===== src/rtl/rr_req_gnt_arbiter.sv =====
// rr_req_gnt_arbiter: N-channel round-robin req/gnt arbiter with grant latency, bounded hold and sticky starvation flags.
// Optional: define ARB_SVA_EN to compile in concurrent assertions; ports and behaviour are otherwise identical.
module rr_req_gnt_arbiter #(
  parameter int NUM_CH    = 4,
  parameter int GNT_LAT   = 1,
  parameter int MAX_HOLD  = 8,
  parameter int TO_CYCLES = 16
) (
  input  logic                      clk,
  input  logic                      reset,
  input  logic [NUM_CH-1:0]         req,
  input  logic                      err_clr,
  output logic [NUM_CH-1:0]         gnt,
  output logic                      gnt_vld,
  output logic [$clog2(NUM_CH)-1:0] gnt_id,
  output logic [NUM_CH-1:0]         timeout
);
  localparam int IW = $clog2(NUM_CH);
  localparam int LW = $clog2(GNT_LAT + 1);
  localparam int HW = $clog2(MAX_HOLD + 1);
  localparam int PW = $clog2(TO_CYCLES + 1);

  typedef enum logic [1:0] {IDLE, WAIT, GRANT} state_t;

  state_t            state_q;
  logic [IW-1:0]     ptr_q, own_q, win, idx, own_nxt;
  logic [LW-1:0]     lat_q;
  logic [HW-1:0]     hold_q;
  logic [NUM_CH-1:0] gnt_q, to_q, to_set, to_d;
  logic [PW-1:0]     pend_q [NUM_CH];
  logic [PW-1:0]     pend_d [NUM_CH];
  logic              release_own;

  // Round-robin pick: scan downward so the lowest offset from ptr wins.
  always_comb begin
    win = '0;
    idx = '0;
    for (int k = NUM_CH - 1; k >= 0; k--) begin
      idx = IW'((int'(ptr_q) + k) % NUM_CH);
      if (req[idx]) win = idx;
    end
  end

  assign own_nxt     = (own_q == IW'(NUM_CH - 1)) ? '0 : own_q + 1'b1;
  assign release_own = !req[own_q] || (hold_q == HW'(MAX_HOLD) && |(req & ~gnt_q));

  // Arbitration FSM; gnt is a register so it drops asynchronously on reset.
  always_ff @(posedge clk or posedge reset)
    if (reset) begin
      state_q <= IDLE;
      ptr_q   <= '0;
      own_q   <= '0;
      lat_q   <= '0;
      hold_q  <= '0;
      gnt_q   <= '0;
    end else
      case (state_q)
        IDLE:
          if (|req) begin
            own_q <= win;
            if (GNT_LAT == 1) begin
              state_q <= GRANT;
              gnt_q   <= NUM_CH'(1) << win;
              hold_q  <= HW'(1);
            end else begin
              state_q <= WAIT;
              lat_q   <= LW'(GNT_LAT - 1);
            end
          end
        WAIT:
          if (!req[own_q]) state_q <= IDLE;
          else if (lat_q == LW'(1)) begin
            state_q <= GRANT;
            gnt_q   <= NUM_CH'(1) << own_q;
            hold_q  <= HW'(1);
          end else lat_q <= lat_q - 1'b1;
        GRANT:
          if (release_own) begin
            state_q <= IDLE;
            gnt_q   <= '0;
            hold_q  <= '0;
            ptr_q   <= own_nxt;
          end else if (hold_q != HW'(MAX_HOLD)) hold_q <= hold_q + 1'b1;
        default: state_q <= IDLE;
      endcase

  // Per-channel pending counters; the flag sets only on the edge the count first reaches the limit.
  always_comb
    for (int i = 0; i < NUM_CH; i++) begin
      pend_d[i] = (req[i] && !gnt_q[i]) ? ((pend_q[i] == PW'(TO_CYCLES)) ? pend_q[i] : pend_q[i] + 1'b1) : '0;
      to_set[i] = req[i] && !gnt_q[i] && pend_q[i] == PW'(TO_CYCLES - 1);
    end

  assign to_d = (to_q & ~{NUM_CH{err_clr}}) | to_set;

  // Starvation state; a new set beats err_clr on the same edge.
  always_ff @(posedge clk or posedge reset)
    if (reset) begin
      pend_q <= '{default: '0};
      to_q   <= '0;
    end else begin
      pend_q <= pend_d;
      to_q   <= to_d;
    end

  assign gnt     = gnt_q;
  assign gnt_vld = |gnt_q;
  assign gnt_id  = gnt_vld ? own_q : '0;
  assign timeout = to_q;

`ifdef ARB_SVA_EN
  a_onehot: assert property (@(posedge clk) disable iff (reset) $onehot0(gnt))
    else $error("gnt not one-hot-or-zero: %b", gnt);
  a_gap: assert property (@(posedge clk) disable iff (reset) $fell(gnt_vld) && $past(state_q) == GRANT |=> !gnt_vld)
    else $error("ch %0d: grant resumed without idle gap", gnt_id);
  for (genvar i = 0; i < NUM_CH; i++) begin : g_sva
    a_req: assert property (@(posedge clk) disable iff (reset) gnt[i] |-> $past(req[i]))
      else $error("ch %0d: granted without request", i);
    a_starve: assert property (@(posedge clk) disable iff (reset) req[i] && !gnt[i] |-> ##[1:TO_CYCLES] (gnt[i] || !req[i]))
      else $error("ch %0d: starved beyond TO_CYCLES", i);
  end
`endif
endmodule

===== config.mk =====
export PLATFORM = ihp-sg13g2
export DESIGN_NAME = rr_req_gnt_arbiter
export DESIGN_NICKNAME = d
export VERILOG_FILES = /design/src/rtl/rr_req_gnt_arbiter.sv
export SDC_FILE = /design/constraint.sdc
export NUM_CORES = 1
export LEC_CHECK = 0
export ABC_CLOCK_PERIOD_IN_PS = 2050
export BUFFER_PORTS_ARGS = -buffer_cell sg13g2_buf_2
export CORE_MARGIN = 24
export CORE_UTILIZATION = 40
export CTS_CLUSTER_DIAMETER = 200
export DETAILED_ROUTE_END_ITERATION = 10
export PLACE_DENSITY_LB_ADDON = 0.08
export SYNTH_ARGS = -nofsm -noshare
export SYNTH_HDL_FRONTEND = slang
export SYNTH_SLANG_ARGS = --single-unit

===== constraint.sdc =====
create_clock -name clk -period 2.05 [get_ports clk]
set_input_delay 0.41 -clock clk [delete_from_list [all_inputs] [get_ports clk]]
set_output_delay 0.41 -clock clk [all_outputs]
set_load 0.05 [all_outputs]

==> results of run 1 <==
-- cell usage in the layout, fill, tap and decap left out, types with 9 or more instances in the layout --
cell type / count
nand2_1: 9
buf_4: 9
nor3_1: 10
nor4_1: 9
xor2_1: 9
nand3_1: 10
xnor2_1: 9
buf_2: 17
inv_1: 21
nor2_1: 19
dfrbpq_1: 37
-- worst max path at each step --
stage,cells after the start,to,slack (ps),from
floorplan,1,gnt[0]$_DFFE_PP0P_,790,reset
global placement,7,gnt[0]$_DFFE_PP0P_,560,req[0]
detailed placement,7,gnt[0]$_DFFE_PP0P_,530,req[1]
CTS,3,gnt_id[1],660,gnt[0]$_DFFE_PP0P_
global route,3,gnt_id[0],560,gnt[0]$_DFFE_PP0P_
finish,3,gnt_id[1],700,gnt[0]$_DFFE_PP0P_
-- logic make-up after synthesis --
| logic type | count (synthesis) | share of synthesized area, % |
|---|---|---|
| AND/OR/NAND/NOR | 87 | 24.46 |
| flip-flops | 37 | 55.16 |
| buffers and inverters | 20 | 3.479 |
| XOR/XNOR | 18 | 7.951 |
| AO/OA/AOI/OAI | 16 | 4.969 |
| multiplexers | 6 | 3.976 |
-- critical path: stages, from the launching register on --
cell and delay, ps:
dfrbpq_1 210, nor4_1 270, nor2b_1 80, buf_2 150
-- power breakdown --
group          internal (mW)  switching [mW]
registers               1.21           0.129
logic                  0.249           0.344
clock network          0.165           0.167
total                   1.62           0.640
-- final cells by class --
| type | instances | area (µm²) | area share (%) |
|---|---|---|---|
| clock inverter | 3 | 16.33 | 0.4509 |
| clock buffer | 9 | 130.6 | 3.607 |
| inverter | 18 | 97.98 | 2.705 |
| multi-input combinational | 127 | 1359 | 37.53 |
| sequential | 37 | 1813 | 50.05 |
| timing repair buffer | 24 | 205.0 | 5.661 |
-- flip-flops by register name, summed over array words and instances (netlist names) --
| signal | count |
|---|---|
| own_q | 2 |
| ptr_q | 2 |
| state_q | 1 |
| gnt | 4 |
| timeout | 4 |
| pend_q | 20 |
| hold_q | 4 |
-- metal layers --
metal,vias up,track usage [%]
Metal5,-,0
Metal4,3,0.1669
Metal3,28,6.207
Metal2,632,10.97
Metal1,723,-
==> metrics.yaml, run 1 <==
outcome:
  status: "completed"
place:
  dpl.cell_count: 206
  pre_cts_ws_ps: 530.9
  place_area_um2: 3475
  gp_congestion: 0.4885
  dp_hpwl_um: 3980
  io_buffers: 17
timing:
  finalCritPeriodShare_pct: 65.65
  max_freq_mhz: 743.0
  layout_setup_ws_ps: 704.2
  finalSetupViolations: 0
  tns_ps: 0
  maxSlewViolCount: 0
  min_period_ps: 1346
  timing.hold.ws_ps: 323.7
  hold_violations: 0
  slew_headroom_pct: 87.22
  drv_fanout: 0
  skew_ps: 3.271
  worst_slew_pin_slew_ps: 320.5
  rsz0062_at_grt: "no"
floorplanning:
  start_util_pct: 41.88
  die_w_um: 138.6
  die_h_um: 138.6
  dieArea_um2: 19220
  num_io_pins: 18
  placementRows: 23
  core_area_um2: 7845
  nWellTaps: 0
hold_path:
  min-delay-start: "pend_q[10]$_DFFE_PP0P_"
  hold_path.class: "reg2reg"
  min_path_cells: 1
  hold_end: "pend_q[10]$_DFFE_PP0P_"
worst_setup_path:
  criticalPathCategory: "reg2out"
  cp.required_ps: 1640
  r2r-end: "gnt[0]$_DFFE_PP0P_"
  rr_worst_depth: 6
  rrSetupSlack_ps: 760
  worst-path-max-fanout: 4
  end_kind: "output port"
  reg2reg_from: "own_q[1]$_DFFE_PP0P_"
  startpoint_type: "flip-flop"
  arrival_ps: 940
power:
  ir_drop_uv: 7382
  power_density_nw_per_um2: 624.0
  p_leak_nw: 275.1
  p_total_mw: 2.260
clock_network:
  clock_latency_ps: 230
  path_clk_slew_ps: 40
  ctsRootBufferMaster: "buf_4"
  cts_resized: 0
  cts_buffers: 9
  cts.hold.buffers_added: 0
  cts_setup_buffers: 0
  clock-sinks: 37
  clockBufferDepth: 2
  cts_max_level: 3
  cts_tree: "done"
global_route:
  grt-ovfl-total: 0
  grt_pass1_wl_um: 8812
  antenna_found_initial: 0
  grt_use_total_pct: 4.191
  grt_max_degree: 9
  grt_pass1_vias: 1459
route:
  drtIter0Drc: 113
  drc: 0
  viasPerCell: 6.358
  route.metal4.wl_um: 139
  drtPass1Iterations: 4
  wl_metal3_um: 2335
  wl_per_cell_um: 24.43
  top_layer_used: "Metal5"
  ant_nets: 0
  vias: 1386
  routed_wl_um: 5325
  wl_metal2_um: 2818
cells_and_area:
  layout-drive-gt1-share_pct: 14.68
  area_delta_synth_final_pct: 10.22
  final_cells: 218
  fin_area_um2: 3622
  fillers: 486
  fin_nets: 224
  antenna_cells: 0
  post-route-util_pct: 46.16
synth:
  syn_inst: 184
  synthTopCellsByArea: "dfrbpq_1 55%, nor2_1 4.2%, xnor2_1 4.0%"
  syn_area_um2: 3286
  synthDistinctLibCells: 28
  synth_common_cells: "37 x dfrbpq_1, 19 x nor2_1, 18 x inv_1"
  yosysTopAreaCell: "dfrbpq_1"
  yosysWarnings: 1
  synth_top_area_share_pct: 55.16
  syn_nets: 191
  syn_area_per_cell_um2: 17.86
  synthFlopType: "dfrbpq_1"
  ys_seq_area_share_pct: 55.16
  synth_seq_cells: 37
  synth_most_common_cell: "dfrbpq_1"
run:
  max-cap-violations: 0
No activity file was read; power rests on OpenSTA's default activity.
==> run 2, diff against run 1 <==
Settings changed: ABC_CLOCK_PERIOD_IN_PS 2050 to 1100.
Clock period 2.05 ns to 1.1 ns, I/O delays scaled along.
==> run 2 against run 1 <==
Compared with the run above: clock skew is 9.8 ps higher; the run now ends with setup timing unresolved; worst hold slack got worse by 85 ps; non-clock buffer count grew 34; largest power group unchanged; global-route usage hardly changed; worst setup slack got worse by 710 ps.
==> metrics.yaml, run 2 (synthesized netlist as in run 1, its figures left out) <==
outcome:
  status: "complete, but fails checks"
  violations: "setup timing"
timing:
  finalCritPeriodShare_pct: 100.7
  max_freq_mhz: 902.3
  slew_headroom_pct: 89.00  # +1.8 points
  drv_fanout: 0  # unchanged
  hold_violations: 0  # unchanged
  finalSetupViolations: 3  # +3
  rsz0062_at_grt: "yes"
  skew_ps: 13.12  # +9.845 ps
  min_period_ps: 1108
  layout_setup_ws_ps: -8.231  # -712.4 ps
  worst_slew_pin_slew_ps: 275.7  # -44.74 ps
  maxSlewViolCount: 0  # unchanged
place:
  dpl.cell_count: 229  # +11%
  dp_hpwl_um: 4274  # +7.4%
  pre_cts_ws_ps: -51.56  # -582.4 ps
  gp_congestion: 0.4770  # -2.4%
  io_buffers: 17  # unchanged
floorplanning:
  dieArea_um2: 19220  # unchanged
  placementRows: 23  # unchanged
  start_util_pct: 41.88  # unchanged
  num_io_pins: 18  # unchanged
  die_w_um: 138.6  # unchanged
  nWellTaps: 0  # unchanged
  core_area_um2: 7845  # unchanged
  die_h_um: 138.6  # unchanged
route:
  vias: 1490  # +7.5%
  viasPerCell: 5.820  # -8.5%
  drc: 0  # unchanged
  drtPass1Iterations: 4  # unchanged
  routed_wl_um: 5685  # +6.8%
  drtIter0Drc: 107  # -5.3%
  ant_nets: 0  # unchanged
  wl_per_cell_um: 22.21  # -9.1%
cells_and_area:
  seq_area_um2: 1820  # +0.40%
  layout-drive-gt1-share_pct: 18.75  # +4.1 points
  final_cells: 256  # +17%
  largest_register: "pend_q"
  fillers: 456  # -6.2%
  multiInputGateArea_um2: 1404  # +3.3%
  fin_nets: 258  # +15%
  antenna_cells: 0  # unchanged
  final_common_cell: "buf_1"
  area_delta_synth_final_pct: 21.59
  layout_common_cells: "39 x buf_1, 33 x dfrbpq_1, 21 x inv_1"
  largest_reg_flops: 20  # unchanged
worst_setup_path:
  rrSetupSlack_ps: -8  # -770 ps
  arrival_ps: 1220  # +280 ps
  end_kind: "flip-flop"
  worst-path-max-fanout: 6  # +2
  criticalPathCategory: "reg2reg"
  cp.required_ps: 1210  # -430 ps
  startpoint_type: "flip-flop"
global_route:
  grt_pass1_vias: 1513  # +3.7%
  grt_use_total_pct: 4.175  # -0.016 points
  grt_pass1_wl_um: 9050  # +2.7%
  grt-ovfl-total: 0  # unchanged
  grt_max_degree: 9  # unchanged
  antenna_found_initial: 0  # unchanged
clock_network:
  clock_latency_ps: 230  # about the same
  cts_max_level: 3  # unchanged
  clockBufferDepth: 2  # unchanged
  path_clk_slew_ps: 50  # about the same
  ctsRootBufferMaster: "buf_4"
  clock-sinks: 37  # unchanged
  cts_tree: "done"
  cts.hold.buffers_added: 0  # unchanged
  cts_buffers: 9  # unchanged
power:
  p_leak_nw: 259.8  # -5.6%
  p_total_mw: 4.613  # +100%
  power_density_nw_per_um2: 1155  # +85%
  ir_drop_uv: 14340  # +94%
hold_path:
  hold_path.class: "in2reg"
run:
  max-cap-violations: 0  # unchanged
[run 2: per-stage QoR]
stage               setup TNS [ps]  util [%]  area [µm²]  hold slack, ps
finish                      -16.70     50.93        3995           238.5
global route                -373.7     50.93        3995           231.4
CTS                              0     49.42        3877           233.6
detailed placement          -243.3     46.72        3665           311.9
global placement            -14.50     46.72        3665           311.2
floorplan                   -154.5         -        3304           288.2
[run 2: repair_timing]
| action | 4_1_cts | 5_1_grt |
|---|---|---|
| gates resized for setup | 5 | 8 |
| pin swaps | 1 | 5 |
| setup buffers | 1 | 10 |
| setup endpoints to repair | 5 | 11 |
[run 2: layer usage]
layer | vias up | GRT usage (%) | wire length [µm]
Metal4 | 2 | 0 | 91
Metal3 | 30 | 6.280 | 2355
Metal5 | - | 0 | 1
Metal1 | 796 | - | -
Metal2 | 662 | 10.97 | 3236
[run 2: cell type report]
cell class	instances	area share, %
clock buffer	13	3.996
clock inverter	3	0.4087
inverter	18	2.452
multi-input combinational	127	35.15
sequential	37	45.55
timing repair buffer	58	12.44
[run 2: final timing paths]
check,startpoint,endpoint,cells after the start
hold reg to reg,pend_q[5]$_DFFE_PP0P_,pend_q[5]$_DFFE_PP0P_,1
hold / removal,err_clr,timeout[2]$_DFF_PP0_,3
min in group asynchronous,reset,pend_q[19]$_DFFE_PP0P_,2
setup reg to reg,gnt[0]$_DFFE_PP0P_,hold_q[0]$_DFFE_PP0P_,7
setup / recovery,gnt[0]$_DFFE_PP0P_,hold_q[0]$_DFFE_PP0P_,7
max in group asynchronous,reset,pend_q[4]$_DFFE_PP0P_,3
[run 2: power by group]
group	switching [mW]	internal [mW]
clock	0.334	0.349
combinational	0.773	0.694
sequential	0.208	2.26
total	1.31	3.30
[run 2: critical path: stages, from the launching register on]
cell and delay (ps):
dfrbpq_2 210, nand2b_2 100, nand4_1 150, buf_1 110
a21oi_2 90, buf_2 130, a21o_1 110, mux2_2 90
==> run 3, diff against run 2 <==
Settings changed: PLACE_DENSITY_LB_ADDON 0.08 to default.
==> run 3 against run 2 <==
Compared with the run above: the run now ends clean; routed wire length down 9.4%; clock power down 4.2%; sequential share of layout area up 0.54 points; highest routed layer is now Metal4.
==> metrics.yaml, run 3 (synthesized netlist as in run 1, its figures left out) <==
outcome:
  status: "completed"
worst_setup_path:
  reg2reg_from: "gnt[2]$_DFFE_PP0P_"
  crit_path_start: "gnt[0]$_DFFE_PP0P_"
  cp.required_ps: 880  # -330 ps
  r2r-end: "ptr_q[1]$_DFFE_PP0P_"
  worst-path-max-fanout: 3  # -3
  rrSetupSlack_ps: 60  # +70 ps
  max_stage_delay_ps: 190  # -20 ps
  startpoint_type: "flip-flop"
  arrival_ps: 840  # -380 ps
  cp_slowest_cell: "dfrbpq_2"
  end_kind: "output port"
  path_cells: "buf_8, nor4_2, buf_2, nor2_2, buf_8"
  rr_worst_depth: 6  # -1
  cp_common_cell: "buf_8"
  criticalPathCategory: "reg2out"
timing:
  hold_violations: 0  # unchanged
  rsz0062_at_grt: "yes"
  skew_ps: 3.723  # -9.393 ps
  slew_headroom_pct: 91.87  # +2.9 points
  maxSlewViolCount: 0  # unchanged
  finalCritPeriodShare_pct: 96.28  # -4.5 points
  worst_slew_pin_slew_ps: 203.8  # -71.97 ps
  min_period_ps: 1059  # -49.11 ps
  finalSetupViolations: 0  # -3
  max_freq_mhz: 944.2  # +4.6%
  drv_fanout: 0  # unchanged
  timing.hold.ws_ps: 235.0  # -3.500 ps
route:
  drtIter0Drc: 87  # -19%
  viasPerCell: 5.643  # -3.0%
  routed_wl_um: 5152  # -9.4%
  vias: 1377  # -7.6%
  drtPass1Iterations: 4  # unchanged
  ant_nets: 0  # unchanged
  wl_per_cell_um: 21.11  # -4.9%
  drc: 0  # unchanged
run:
  max-cap-violations: 0  # unchanged
power:
  power_density_nw_per_um2: 1166  # +1.0%
  p_leak_nw: 262.7  # +1.1%
  ir_drop_uv: 10050  # -30%
cells_and_area:
  fillers: 458  # +0.44%
  layout_common_cells: "33 x dfrbpq_1, 27 x buf_1, 20 x inv_1"
  seq_area_um2: 1820  # unchanged
  fin_nets: 246  # -4.7%
  final_common_cell: "dfrbpq_1"
  antenna_cells: 0  # unchanged
  area_delta_synth_final_pct: 20.15
  multiInputGateArea_um2: 1399  # -0.39%
  fin_area_um2: 3948  # -1.2%
  largest_reg_flops: 20  # unchanged
  layout-drive-gt1-share_pct: 19.67  # +0.92 points
  largest_register: "pend_q"
hold_path:
  min-delay-start: "err_clr"
  hold_end: "timeout[2]$_DFF_PP0_"
  hold_path.class: "in2reg"
  min_path_cells: 3  # unchanged
global_route:
  grt_pass1_vias: 1458  # -3.6%
  grt_pass1_wl_um: 8596  # -5.0%
  antenna_found_initial: 0  # unchanged
  grt_use_total_pct: 3.983  # -0.19 points
  grt_max_degree: 9  # unchanged
  grt-ovfl-total: 0  # unchanged
floorplanning:
  dieArea_um2: 19220  # unchanged
  placementRows: 23  # unchanged
  start_util_pct: 41.88  # unchanged
  num_io_pins: 18  # unchanged
  nWellTaps: 0  # unchanged
  core_area_um2: 7845  # unchanged
  die_w_um: 138.6  # unchanged
  die_h_um: 138.6  # unchanged
place:
  gp_congestion: 0.5002  # +4.9%
  place_area_um2: 3674  # +0.25%
  io_buffers: 17  # unchanged
  dp_hpwl_um: 3898  # -8.8%
clock_network:
  clock_latency_ps: 220  # about the same
  cts_tree: "done"
  cts_max_level: 3  # unchanged
  path_clk_slew_ps: 40  # about the same
  ctsRootBufferMaster: "buf_4"
  clock-sinks: 37  # unchanged
  cts_buffers: 9  # unchanged
  cts.hold.buffers_added: 0  # unchanged
  clockBufferDepth: 2  # unchanged
-- run 3: through the flow --
| stage | std cells | TNS, ps | total power, mW | setup slack (ps) | utilization, % |
|---|---|---|---|---|---|
| 2_1_floorplan | 184 | -154.5 | 3.327 | -51.47 | - |
| 3_3_place_gp | 227 | 0 | 3.766 | 15.06 | 46.83 |
| 3_5_place_dp | 227 | -7.991 | 3.779 | -7.991 | 46.83 |
| 4_1_cts | 243 | 0 | 4.536 | 0.5831 | 49.61 |
| 5_1_grt | 244 | -129.3 | 4.861 | -46.07 | 50.32 |
| 6_report | 244 | 0 | 4.605 | 40.88 | 50.32 |
-- run 3: cell type report --
class,instances,share of cell area (%)
flip-flops and latches,37,46.09
multi-input cells,127,35.43
repair buffers,46,11.49
clock buffers,13,4.044
inverters,18,2.528
clock inverters,3,0.4136
-- run 3: how the worst max path moves through the flow --
stage,endpoint,slack (ps)
after CTS,gnt_id[1],0.6
after detailed placement,gnt[0]$_DFFE_PP0P_,-8
final,gnt_id[0],40
after global placement,gnt[0]$_DFFE_PP0P_,20
after floorplan,gnt[0]$_DFFE_PP0P_,-50
after global routing,gnt_id[0],-50
-- run 3: metal layers --
layer | GRT usage [%] | part of all wire [%] | wire, µm | vias to the layer above
Metal5 | 0 | 0 | 0 | -
Metal3 | 6.627 | 46 | 2383 | 22
Metal1 | - | - | - | 774
Metal2 | 9.633 | 52 | 2690 | 581
Metal4 | 0 | 1.5 | 79 | 0
-- run 3: repair_timing --
action                                  in CTS  in global routing
resized for setup                            7                  6
pin swaps                                    1                  0
endpoints found under the setup margin       3                 10
setup buffers                                0                  1
-- run 3: critical path: cells and delay by family, from the launching register on --
kind / cells / cell delay [ps]
buffers and inverters: 3 / 290
DFF: 1 / 190
and+or+nand+nor: 2 / 130
-- run 3: power by group --
part / total [mW] / switching (mW) / internal [mW]
combinational: 1.46 / 0.728 / 0.735
sequential: 2.49 / 0.230 / 2.26
clock: 0.654 / 0.306 / 0.348
